<file path="config.mk">
export PLATFORM = ihp-sg13g2
export DESIGN_NAME = am_agc_ctrl
export DESIGN_NICKNAME = d
export VERILOG_FILES = /design/src/rtl/am_agc_ctrl.sv
export SDC_FILE = /design/constraint.sdc
export NUM_CORES = 1
export LEC_CHECK = 0
export BUFFER_PORTS_ARGS = -buffer_cell sg13g2_buf_2
export CAP_MARGIN = 20
export CELL_PAD_IN_SITES_DETAIL_PLACEMENT = 1
export CELL_PAD_IN_SITES_GLOBAL_PLACEMENT = 2
export CORE_ASPECT_RATIO = 1.25
export CORE_MARGIN = 20
export CORE_UTILIZATION = 35
export CTS_BUF_LIST = sg13g2_buf_8
export DETAILED_ROUTE_END_ITERATION = 10
export PLACE_DENSITY_LB_ADDON = 0.3
export SYNTH_ARGS = -nofsm -noshare
export SYNTH_HDL_FRONTEND = slang
export SYNTH_SLANG_ARGS = --single-unit
</file>
<file path="constraint.sdc">
create_clock -name clk -period 3.47 [get_ports clk]
set_clock_uncertainty 0.2 [all_clocks]
set_input_delay 0.1735 -clock clk [delete_from_list [all_inputs] [get_ports clk]]
set_output_delay 0.1735 -clock clk [all_outputs]
set_load 0.005 [all_outputs]
</file>
<file path="src/rtl/am_agc_ctrl.sv">
// rtl/am_agc_ctrl.sv - AM rectifier/scaler with windowed peak-envelope gain control
//
// Purpose:
//   Full-wave rectifies signed AM samples (with saturation) and scales them by
//   2^gain_shift before forwarding to the demod low-pass FIR. A window FSM
//   measures the peak of the scaled magnitude over WIN_LEN valid samples. At
//   the end of each window it nudges gain_shift so the FIR input sits between
//   LO_TH and HI_TH.
//
// Ports:
//   clk          in   1    system clock
//   rst_n        in   1    asynchronous active-low reset
//   enable       in   1    1 = run AGC loop; 0 = freeze gain, FSM to IDLE
//   sample_valid in   1    sample_in valid this cycle
//   sample_in    in   DW   signed AM sample
//   rect_valid   out  1    rect_data valid (to FIR)
//   rect_data    out  DW   scaled, saturated magnitude (MSB always 0)
//   gain_shift   out  3    current gain exponent
//   peak_last    out  DW   peak of last completed window
//   locked       out  1    gain stable for LOCK_WINS windows

module am_agc_ctrl #(
  parameter int DW         = 16,
  parameter int WIN_LEN    = 1024,
  parameter int HI_TH      = 28000,
  parameter int LO_TH      = 12000,
  parameter int MAX_SHIFT  = 4,
  parameter int INIT_SHIFT = 0,
  parameter int LOCK_WINS  = 4
) (
  input  logic          clk,
  input  logic          rst_n,
  input  logic          enable,
  input  logic          sample_valid,
  input  logic [DW-1:0] sample_in,
  output logic          rect_valid,
  output logic [DW-1:0] rect_data,
  output logic [2:0]    gain_shift,
  output logic [DW-1:0] peak_last,
  output logic          locked
);

  // Shifted magnitude is kept 7 bits wider than a sample so no shift by a
  // 3-bit exponent can wrap before the saturation compare.
  localparam int SW = DW + 7;
  localparam int CW = (WIN_LEN > 2) ? $clog2(WIN_LEN) : 1;
  localparam int IW = $clog2(LOCK_WINS + 1) > 0 ? $clog2(LOCK_WINS + 1) : 1;

  localparam logic [CW-1:0] CNT_LAST  = CW'(WIN_LEN - 1);
  localparam logic [DW-1:0] HI_LIM    = DW'(HI_TH);
  localparam logic [DW-1:0] LO_LIM    = DW'(LO_TH);
  localparam logic [2:0]    MAX_G     = 3'(MAX_SHIFT);
  localparam logic [2:0]    INIT_G    = 3'(INIT_SHIFT);
  localparam logic [IW-1:0] LOCK_N    = IW'(LOCK_WINS);
  localparam logic [DW-1:0] POS_MAX   = {1'b0, {(DW-1){1'b1}}};

  typedef enum logic [1:0] {
    IDLE    = 2'd0,
    MEASURE = 2'd1,
    UPDATE  = 2'd2
  } state_t;

  state_t        state;
  logic [CW-1:0] cnt;
  logic [DW-1:0] peak;
  logic [IW-1:0] inband_cnt;

  // ------------------------------------------------------------------
  // Rectify and scale (combinational, uses the gain currently in force)
  // ------------------------------------------------------------------
  logic [DW-1:0] neg_val;
  logic [DW-1:0] abs_full;
  logic [DW-2:0] mag;
  logic [SW-1:0] shifted;
  logic [DW-1:0] scaled;

  always_comb begin
    neg_val  = ~sample_in + 1'b1;
    abs_full = sample_in[DW-1] ? neg_val : sample_in;
    // Only the most negative input still has its MSB set after negation.
    mag      = abs_full[DW-1] ? {(DW-1){1'b1}} : abs_full[DW-2:0];
    shifted  = {8'b0, mag} << gain_shift;
    if (|shifted[SW-1:DW-1]) begin
      scaled = POS_MAX;
    end else begin
      scaled = shifted[DW-1:0];
    end
  end

  // ------------------------------------------------------------------
  // Window-end decision terms
  // ------------------------------------------------------------------
  logic          go_down;
  logic          go_up;
  logic [IW-1:0] inband_inc;

  always_comb begin
    go_down    = (peak > HI_LIM) && (gain_shift != 3'd0);
    go_up      = (peak < LO_LIM) && (gain_shift < MAX_G);
    inband_inc = (inband_cnt >= LOCK_N) ? inband_cnt : inband_cnt + 1'b1;
  end

  // ------------------------------------------------------------------
  // Datapath registers and window FSM
  // ------------------------------------------------------------------
  always_ff @(posedge clk or negedge rst_n) begin
    if (!rst_n) begin
      rect_valid <= 1'b0;
      rect_data  <= '0;
      gain_shift <= INIT_G;
      peak_last  <= '0;
      locked     <= 1'b0;
      state      <= IDLE;
      cnt        <= '0;
      peak       <= '0;
      inband_cnt <= '0;
    end else begin
      // The FIR feed runs independently of the AGC loop.
      rect_valid <= sample_valid;
      if (sample_valid) begin
        rect_data <= scaled;
      end

      case (state)
        IDLE: begin
          cnt  <= '0;
          peak <= '0;
          if (enable) begin
            state <= MEASURE;
          end
        end

        MEASURE: begin
          if (!enable) begin
            // Partial window is thrown away; gain and lock status hold.
            state <= IDLE;
            cnt   <= '0;
            peak  <= '0;
          end else if (sample_valid) begin
            if (scaled > peak) begin
              peak <= scaled;
            end
            if (cnt == CNT_LAST) begin
              state <= UPDATE;
            end else begin
              cnt <= cnt + 1'b1;
            end
          end
        end

        UPDATE: begin
          peak_last <= peak;
          if (go_down) begin
            gain_shift <= gain_shift - 3'd1;
            inband_cnt <= '0;
            locked     <= 1'b0;
          end else if (go_up) begin
            gain_shift <= gain_shift + 3'd1;
            inband_cnt <= '0;
            locked     <= 1'b0;
          end else begin
            inband_cnt <= inband_inc;
            locked     <= (inband_inc >= LOCK_N);
          end

          // A sample arriving now opens the next window, scaled with the
          // gain that was in force before this update.
          if (enable) begin
            state <= MEASURE;
            if (sample_valid) begin
              cnt  <= CW'(1);
              peak <= scaled;
            end else begin
              cnt  <= '0;
              peak <= '0;
            end
          end else begin
            state <= IDLE;
            cnt   <= '0;
            peak  <= '0;
          end
        end

        default: begin
          state <= IDLE;
          cnt   <= '0;
          peak  <= '0;
        end
      endcase
    end
  end

endmodule

</file>
==> flow_summary.json, run 1 <==
{
  "min_path_type": "reg -> reg",
  "grt_pass1_vias": 5313,
  "cts_tree": "done",
  "synth-seq-cells": 64,
  "yosysSeqAreaShare_pct": 35.0,
  "critPathMaxStageDelay_ns": 0.26,
  "synth_commonest_cells": "nor2_1 (75), dfrbpq_1 (64), nand2_1 (58)",
  "dp_slack_ns": 0.0635,
  "drtPass1Iterations": 4,
  "cts_sinks": 64,
  "syn_area_um2": 8960,
  "max_slew_margin_pct": 79.4,
  "layout_setup_ws_ns": 0.256,
  "syn_to_final_growth_pct": 10.2,
  "wl_mm": 23.3,
  "finalSetupTns_ns": 0,
  "max_cap_violations": 0,
  "drive_gt1_share_pct": 10.3,
  "row_count": 46,
  "antenna_found_initial": 0,
  "synth_top_area_share_pct": 35.0,
  "synth-compound-area-share_pct": 18.1,
  "antenna_cells": 0,
  "synthSimpleGateAreaFrac_pct": 30.8,
  "taps": 0,
  "grt_pass1_wl_mm": 36.2,
  "clk_latency_ns": 0.23,
  "vias": 5192,
  "cts_buffer_depth": 2,
  "grtUsageTotal_pct": 7.83,
  "io_pins": 57,
  "synth_comb_area_leader": "simple AND/OR/NAND/NOR gates",
  "die_width_um": 183,
  "cts_buffers": 17,
  "path_clk_slew_ns": 0.03,
  "ir_drop_uv": 4170,
  "port-buffer-count": 54,
  "worstPathCellList": "inv_1, buf_1, a21oi_1, a22oi_1, nand2_1, a221oi_1, or3_1, buf_1, nor2b_1, xnor2_1, or4_1, o21ai_1, nand4_1, buf_1, mux2_1",
  "crit_top_cell": "buf_1",
  "chipHeight_um": 219,
  "viasPerCell": 6.98,
  "min_period_over_period_pct": 92.6,
  "p_per_area_nw_per_um2": 187,
  "crit_path_start_kind": "flop",
  "wl_metal2_mm": 13.2,
  "place.gp.congestion": 0.501,
  "synthMuxAreaShare_pct": 5.49,
  "final_util_pct": 39.8,
  "fmax_mhz": 311,
  "postRouteAntennaNets": 0,
  "yosysMostFrequentCell": "nor2_1",
  "hold_violations": 0,
  "nets": 766,
  "drv_fanout": 1,
  "status": "finished, violations left",
  "crit_path_end_kind": "flop",
  "cp.arrival_ns": 3.12,
  "metal3_length_mm": 9.36,
  "violations": "max-fanout violations",
  "yosys-top-cells-area": "dfrbpq_1 (35%), nor2_1 (6.1%), a21oi_1 (5.7%)",
  "yosys.cell_types.count": 33,
  "drc_errors": 0,
  "globalRouteOverflowTotal": 0,
  "syn_inst": 662,
  "setup_viol": 0,
  "avgSynthCellArea_um2": 13.5,
  "detail_route.wl_per_cell_um": 31.3,
  "slew_violations": 0,
  "tightestPinTransition_ns": 0.517,
  "fin_crit_ns": 3.21,
  "design.die.area_um2": 40100,
  "synthFlopType": "dfrbpq_1",
  "crit_required_ns": 3.37,
  "clockRootBuffer": "buf_8",
  "worst_hold_slack_ns": 0.0869,
  "synth_warnings": 1,
  "yosysTopAreaCell": "dfrbpq_1",
  "crit_fanout": 7,
  "dr_wl_metal4_um": 711,
  "drtIter0Drc": 269,
  "cts-resized-gates": 0,
  "dpl.hpwl_mm": 19.0,
  "critPathSlowestCell": "dfrbpq_1",
  "power.leakage_nw": 900,
  "worstSetupPathType": "reg -> reg",
  "initial_core_util_pct": 36.1,
  "grt_max_degree": 17,
  "rsz0062_at_grt": "no",
  "htreeDepth": 4,
  "synth_xor_area_share_pct": 2.59,
  "coreArea_um2": 24800
}
cell type report:
cell class                 count  area [um^2]
timing repair buffer         129         1070
clock buffer                  17          401
fill                        1849        14900
inverter                      27          147
tie                            2         14.5
sequential                    64         3140
multi-input combinational    505         5110
sequential cells by signal, summed over array words and instances (netlist names):
| register | cells |
|---|---|
| peak | 15 |
| peak_last | 15 |
| rect_data | 15 |
| cnt | 10 |
| gain_shift | 3 |
| inband_cnt | 2 |
| state | 2 |
| locked | 1 |
| rect_valid | 1 |
worst max-delay path: cells and delay by family, from the launching register on:
| family | cells | cell delay, ns |
|---|---|---|
| buf+inv | 4 | 0.79 |
| xor+xnor | 1 | 0.11 |
| simple gates | 5 | 0.95 |
| mux | 1 | 0.16 |
| flops | 1 | 0.26 |
| compound gates | 4 | 0.62 |
cells by family (layout without fill, tap and decap cells):
| logic type | count (synthesis) | in the layout |
|---|---|---|
| simple gates | 307 | 307 |
| xor+xnor | 16 | 16 |
| flops | 64 | 64 |
| compound gates | 156 | 156 |
| other cells | 1 | 2 |
| mux | 26 | 26 |
| buf+inv | 92 | 173 |
per-stage QoR:
| step | area [um^2] | total power, mW | std cells |
|---|---|---|---|
| final | 9870 | 1.84 | 744 |
| after global routing | 9870 | 1.91 | 744 |
| after CTS | 9870 | 1.86 | 744 |
| after detailed placement | 9420 | 1.29 | 724 |
| after global placement | 9420 | 1.28 | 724 |
| after floorplan | 8960 | 1.20 | 663 |
layout by cell type (no fill, tap or decap), types with 5 or more instances in the layout:
cell	netlist	routed
nand3_1	30	30
buf_1	48	68
dfrbpq_1	64	64
mux2_1	25	25
a22oi_1	17	17
nor2_1	75	75
and3_1	6	6
or4_1	10	10
or2_1	8	8
a21o_1	11	11
buf_2	8	58
nand3b_1	5	5
nor2b_1	14	14
or3_1	7	7
a21oi_1	56	56
nand2_1	58	58
nand4_1	16	16
xnor2_1	12	12
a221oi_1	25	25
nand2b_1	18	18
nor3_1	22	22
and4_1	5	5
and2_1	16	16
inv_1	27	27
o21ai_1	47	47
nor4_1	15	15
buf_8	1	17
what timing repair did:
item / CTS / global route
hold buffers: 3 / 0
setup buffers: 0 / 0
endpoints found under the hold margin: 6 / 0
routing by layer:
metal / track usage, % / up-vias / part of all wire, %
Metal4: 0.235 / 0 / 3.1
Metal1: - / 2557 / -
Metal5: 0 / - / 0
Metal3: 10.9 / 107 / 40
Metal2: 21.4 / 2528 / 57
where the power goes:
part	switching, mW	internal (mW)
Sequential	0.0208	1.03
Combinational	0.139	0.0928
Clock	0.204	0.355
worst paths after layout:
check,end,from,slack (ns),cells past startpoint
setup / recovery,peak[4]$_DFFE_PN0P_,gain_shift[0]$_DFFE_PN0P_,0.26,15
hold / removal,peak_last[3]$_DFFE_PN0P_,peak_last[3]$_DFFE_PN0P_,0.09,2
setup reg to reg,peak[4]$_DFFE_PN0P_,gain_shift[0]$_DFFE_PN0P_,0.26,15
hold reg to reg,peak_last[3]$_DFFE_PN0P_,peak_last[3]$_DFFE_PN0P_,0.09,2
max in group asynchronous,rect_data[6]$_DFFE_PN0P_,rst_n,1.98,5
min in group asynchronous,rect_data[3]$_DFFE_PN0P_,rst_n,0.36,2
Power figures use the tool's default switching activity.
==> run 2: changes to the inputs <==
--- a/config.mk
+++ b/config.mk
@@ -5,7 +5,7 @@
 export SDC_FILE = /design/constraint.sdc
 export NUM_CORES = 1
 export LEC_CHECK = 0
-export BUFFER_PORTS_ARGS = -buffer_cell sg13g2_buf_2
+export BUFFER_PORTS_ARGS = -buffer_cell sg13g2_buf_1
 export CAP_MARGIN = 20
 export CELL_PAD_IN_SITES_DETAIL_PLACEMENT = 1
 export CELL_PAD_IN_SITES_GLOBAL_PLACEMENT = 2
@@ -15,6 +15,7 @@
 export CTS_BUF_LIST = sg13g2_buf_8
 export DETAILED_ROUTE_END_ITERATION = 10
 export PLACE_DENSITY_LB_ADDON = 0.3
+export SLEW_MARGIN = 10
 export SYNTH_ARGS = -nofsm -noshare
 export SYNTH_HDL_FRONTEND = slang
 export SYNTH_SLANG_ARGS = --single-unit
==> run 2 against run 1 <==
  * The run still ends with max-fanout violations unresolved
  * Fmax rose by 0.99%
  * Non-clock buffer count fell by 10
  * Sequential cell count unchanged
  * Worst setup slack better by 0.032 ns
  * Utilization shrank 0.78 points
  * Critical path depth rose by 1
  * Sequential share of layout area is 0.63 points higher
  * Power shrank 0.39%
  * Wire length shrank 0.11%
  * Via count is 0.79% lower
  * Largest cell class unchanged
==> flow_summary.json, run 2 (synthesized netlist as in run 1, its figures left out) <==
{
  "place_inst": 716,
  "crit_path_end_kind": "flop",
  "crit_path_start_kind": "input port",
  "dr_wl_metal4_um": 798,
  "wl_mm": 23.3,
  "io_pins": 57,
  "chipHeight_um": 219,
  "cp.arrival_ns": 3.09,
  "row_count": 46,
  "worst_hold_slack_ns": 0.0208,
  "dpl_cell_area_um2": 9260,
  "slew_violations": 0,
  "status": "finished, violations left",
  "htreeDepth": 4,
  "top_regs": "peak (15), peak_last (15), rect_data (15)",
  "cp_num_buf_inv": 4,
  "ir_drop_uv": 2700,
  "metal3_length_mm": 9.33,
  "critPathMaxStageDelay_ns": 0.36,
  "taps": 0,
  "worstPathCellList": "buf_1, nor4_2, buf_2, nand4_1, a22oi_1, nand2_1, a221oi_1, or3_1, buf_1, nor2b_1, xnor2_1, or4_1, o21ai_1, nand4_1, buf_1, mux2_1",
  "antenna_cells": 0,
  "path_clk_slew_ns": 0.03,
  "cts_tree": "done",
  "violations": "max-fanout violations",
  "max_slew_margin_pct": 80.4,
  "wl_metal2_mm": 13.1,
  "setup_viol": 0,
  "postRouteAntennaNets": 0,
  "min_period_over_period_pct": 91.7,
  "worstSetupPathType": "in -> reg",
  "fin_crit_ns": 3.18,
  "fmax_mhz": 314,
  "tightestPinTransition_ns": 0.493,
  "drive_gt1_share_pct": 2.86,
  "nets": 756,
  "crit_top_cell": "buf_1",
  "drtPass1Iterations": 5,
  "grtUsageTotal_pct": 7.93,
  "p_per_area_nw_per_um2": 190,
  "path_delay_family": "simple AND/OR/NAND/NOR gates",
  "max_cap_violations": 0,
  "die_width_um": 183,
  "fill_cells": 1841,
  "critPathSlowestCell": "nor4_2",
  "grt_max_degree": 17,
  "initial_core_util_pct": 36.1,
  "drtIter0Drc": 226,
  "crit_required_ns": 3.37,
  "globalRouteOverflowTotal": 0,
  "rsz0062_at_grt": "no",
  "finalPower_mw": 1.84,
  "coreArea_um2": 24800,
  "syn_to_final_growth_pct": 8.08,
  "min_path_type": "in -> async",
  "design.die.area_um2": 40100,
  "dpl.hpwl_mm": 19.2,
  "port-buffer-count": 54,
  "drc_errors": 0,
  "antenna_found_initial": 0,
  "grt_pass1_vias": 5280,
  "place.gp.congestion": 0.502,
  "crit_fanout": 8,
  "fin_cells": 734,
  "final_cell_mix": "buf_1 (116), nor2_1 (75), dfrbpq_1 (64), nand2_1 (58), a21oi_1 (56)",
  "detail_route.wl_per_cell_um": 31.7,
  "clk_latency_ns": 0.23,
  "power.leakage_nw": 911,
  "drv_fanout": 1,
  "grt_pass1_wl_mm": 36.6,
  "finalSetupTns_ns": 0,
  "final_common_cell": "buf_1",
  "cts_sinks": 64,
  "final_cell_area_um2": 9680,
  "vias": 5151,
  "hold_violations": 0,
  "cts_buffers": 17,
  "cts_setup_buffers": 0,
  "clockRootBuffer": "buf_8",
  "viasPerCell": 7.02,
  "multi_input_area_um2": 5110,
  "regArea_um2": 3140,
  "cts_buffer_depth": 2
}
-- run 2: cell count changes in the layout (fill, tap and decap cells not counted) --
cell           delta
buf_1            +48
buf_2            -56
dlygate4sd3_1     -2
-- run 2: worst paths after layout --
kind                       slack [ns]  cells past startpoint                  endpoint                       from
setup / recovery                 0.29                     16       peak[3]$_DFFE_PN0P_               sample_in[0]
hold / removal                   0.02                      1        cnt[3]$_DFFE_PN0P_                      rst_n
setup reg to reg                 0.31                     15       peak[3]$_DFFE_PN0P_  gain_shift[0]$_DFFE_PN0P_
hold reg to reg                  0.08                      2  peak_last[2]$_DFFE_PN0P_   peak_last[2]$_DFFE_PN0P_
max in group asynchronous        2.26                      5  peak_last[8]$_DFFE_PN0P_                      rst_n
min in group clk                 0.03                      3        cnt[0]$_DFFE_PN0P_               sample_valid
-- run 2: repair_timing --
| action | 4_1_cts | 5_1_grt |
|---|---|---|
| setup endpoints to repair | 0 | 5 |
| hold buffers | 1 | 0 |
| hold endpoints to repair | 2 | 0 |
| gates resized for setup | 0 | 1 |
-- run 2: layout make-up --
class / count / share of cell area (%)
Tie cell: 2 / 0.150
Multi-Input combinational cell: 505 / 52.8
Inverter: 27 / 1.52
Timing Repair Buffer: 119 / 9.05
Clock buffer: 17 / 4.14
Sequential cell: 64 / 32.4
-- run 2: routing by layer --
| metal | GRT usage (%) | part of all wire [%] |
|---|---|---|
| Metal2 | 21.9 | 56 |
| Metal3 | 11.1 | 40 |
| Metal4 | 0.0112 | 3.4 |
| Metal5 | 0 | 0.030 |
-- run 2: where the power goes --
group | internal, mW | total (mW) | switching, mW
Clock | 0.355 | 0.563 | 0.207
Sequential | 1.03 | 1.05 | 0.0202
Combinational | 0.0845 | 0.223 | 0.138
-- run 2: through the flow --
stage / setup WS (ns) / utilization [%]
5_1_grt: 0.0387 / 39.1
3_5_place_dp: 0.0639 / 37.4
2_1_floorplan: 0.592 / -
4_1_cts: 0.246 / 39.0
3_3_place_gp: 0.153 / 37.4
6_report: 0.287 / 39.1
==> run 3: changes to the inputs <==
--- a/config.mk
+++ b/config.mk
@@ -11,7 +11,7 @@
 export CELL_PAD_IN_SITES_GLOBAL_PLACEMENT = 2
 export CORE_ASPECT_RATIO = 1.25
 export CORE_MARGIN = 20
-export CORE_UTILIZATION = 35
+export CORE_UTILIZATION = 39
 export CTS_BUF_LIST = sg13g2_buf_8
 export DETAILED_ROUTE_END_ITERATION = 10
 export PLACE_DENSITY_LB_ADDON = 0.3
==> run 3 against run 2 <==
  * The flow still finishes with violations (max-fanout violations)
  * Worst hold slack better by 0.0023 ns
  * Worst setup slack better by 0.023 ns
  * Critical path depth up 1
==> flow_summary.json, run 3 (synthesized netlist as in run 1, its figures left out) <==
{
  "final_cell_area_um2": 9890,
  "coreArea_um2": 22500,
  "rsz0062_at_grt": "no",
  "crit_path_end_kind": "flop",
  "fin_cells": 760,
  "slew_violations": 0,
  "postRouteAntennaNets": 0,
  "grtUsageTotal_pct": 8.31,
  "layout_setup_ws_ns": 0.311,
  "max_slew_margin_pct": 83.3,
  "crit_path_start_kind": "flop",
  "final_cell_mix": "buf_1 (137), nor2_1 (75), dfrbpq_1 (64), nand2_1 (58), a21oi_1 (56)",
  "drv_fanout": 1,
  "row_count": 44,
  "cts_tree": "done",
  "critPathMaxStageDelay_ns": 0.25,
  "min_period_over_period_pct": 91.0,
  "hold_violations": 0,
  "wl_metal2_mm": 13.0,
  "cts_sinks": 64,
  "worst_hold_slack_ns": 0.0231,
  "io_pins": 57,
  "nets": 782,
  "antenna_cells": 0,
  "drtPass1Iterations": 4,
  "dpl.hpwl_mm": 19.0,
  "detail_route.wl_per_cell_um": 29.9,
  "finalPower_mw": 1.83,
  "viasPerCell": 6.80,
  "grt_max_degree": 17,
  "finalSetupTns_ns": 0,
  "syn_to_final_growth_pct": 10.4,
  "cts_buffers": 17,
  "cp.arrival_ns": 3.06,
  "final_util_pct": 43.9,
  "metal3_length_mm": 8.75,
  "crit_top_cell": "buf_1",
  "grt_pass1_vias": 5196,
  "fin_crit_ns": 3.16,
  "port-buffer-count": 54,
  "grt_pass1_wl_mm": 35.4,
  "initial_core_util_pct": 39.8,
  "taps": 0,
  "ir_drop_uv": 1990,
  "crit_required_ns": 3.37,
  "wl_mm": 22.7,
  "p_per_area_nw_per_um2": 185,
  "critPathSlowestCell": "dfrbpq_1",
  "worstPathCellList": "buf_1, buf_1, nor2_1, a22oi_1, and4_1, a221oi_1, a221oi_1, or3_1, buf_1, nor2b_1, xnor2_1, or4_1, or4_1, nand4_1, buf_4, buf_2, mux2_1",
  "dp_slack_ns": -0.00253,
  "design.die.area_um2": 36800,
  "drc_errors": 0,
  "drtIter0Drc": 254,
  "fmax_mhz": 317,
  "vias": 5169,
  "drive_gt1_share_pct": 3.29,
  "clk_latency_ns": 0.23,
  "top_regs": "peak (15), peak_last (15), rect_data (15)",
  "globalRouteOverflowTotal": 0,
  "antenna_found_initial": 0,
  "worstSetupPathType": "reg -> reg",
  "dpl_cell_area_um2": 9420,
  "clockRootBuffer": "buf_8",
  "status": "finished, violations left",
  "dr_wl_metal4_mm": 1.00,
  "tightestPinTransition_ns": 0.420,
  "place.gp.congestion": 0.508,
  "power.leakage_nw": 756,
  "die_width_um": 176,
  "place_inst": 737,
  "chipHeight_um": 209,
  "crit_fanout": 8,
  "path_clk_slew_ns": 0.03,
  "final_common_cell": "buf_1",
  "htreeDepth": 4,
  "fill_cells": 1664,
  "min_path_type": "in -> async",
  "cts_buffer_depth": 2,
  "violations": "max-fanout violations",
  "max_cap_violations": 0,
  "setup_viol": 0
}
## run 3: what timing repair did
action	CTS	global route
hold buffers	2	0
setup endpoints to repair	0	10
setup buffers	0	4
endpoints found under the hold margin	4	0
resized for setup	0	0
## run 3: power by group
part           internal (mW)  switching [mW]
registers               1.03          0.0205
logic                 0.0908           0.139
clock network          0.355           0.197
## run 3: layer usage
metal / global-route usage (%) / part of all wire [%]
Metal2: 23.0 / 57
Metal3: 11.3 / 38
Metal4: 0.352 / 4.4
Metal5: 0 / 0
## run 3: cell type report
type,count,area (um^2),share of cell area [%]
clock buffer,17,401,4.05
inverter,27,147,1.49
tie,2,14.5,0.147
multi-input combinational,505,5110,51.6
timing repair buffer,145,1090,11.0
sequential,64,3140,31.7
## run 3: critical path: cells and delay by family, from the launching register on
kind                      cells  cell delay [ns]
and+or+nand+nor               7             1.06
buffers and inverters         5             0.76
AOI/OAI and AO/OA             3             0.50
DFF                           1             0.25
muxes                         1             0.18
xor gates and xnor gates      1             0.10
## run 3: final timing paths
check,cells after the start,end,from,slack (ns)
worst max-delay path,17,peak[3]$_DFFE_PN0P_,gain_shift[0]$_DFFE_PN0P_,0.31
worst min-delay path,1,peak_last[10]$_DFFE_PN0P_,rst_n,0.02
worst max register to register,17,peak[3]$_DFFE_PN0P_,gain_shift[0]$_DFFE_PN0P_,0.31
worst min register to register,2,peak_last[2]$_DFFE_PN0P_,peak_last[2]$_DFFE_PN0P_,0.09
max in group asynchronous,4,peak_last[2]$_DFFE_PN0P_,rst_n,2.32
min in group clk,2,peak_last[2]$_DFFE_PN0P_,peak_last[2]$_DFFE_PN0P_,0.09
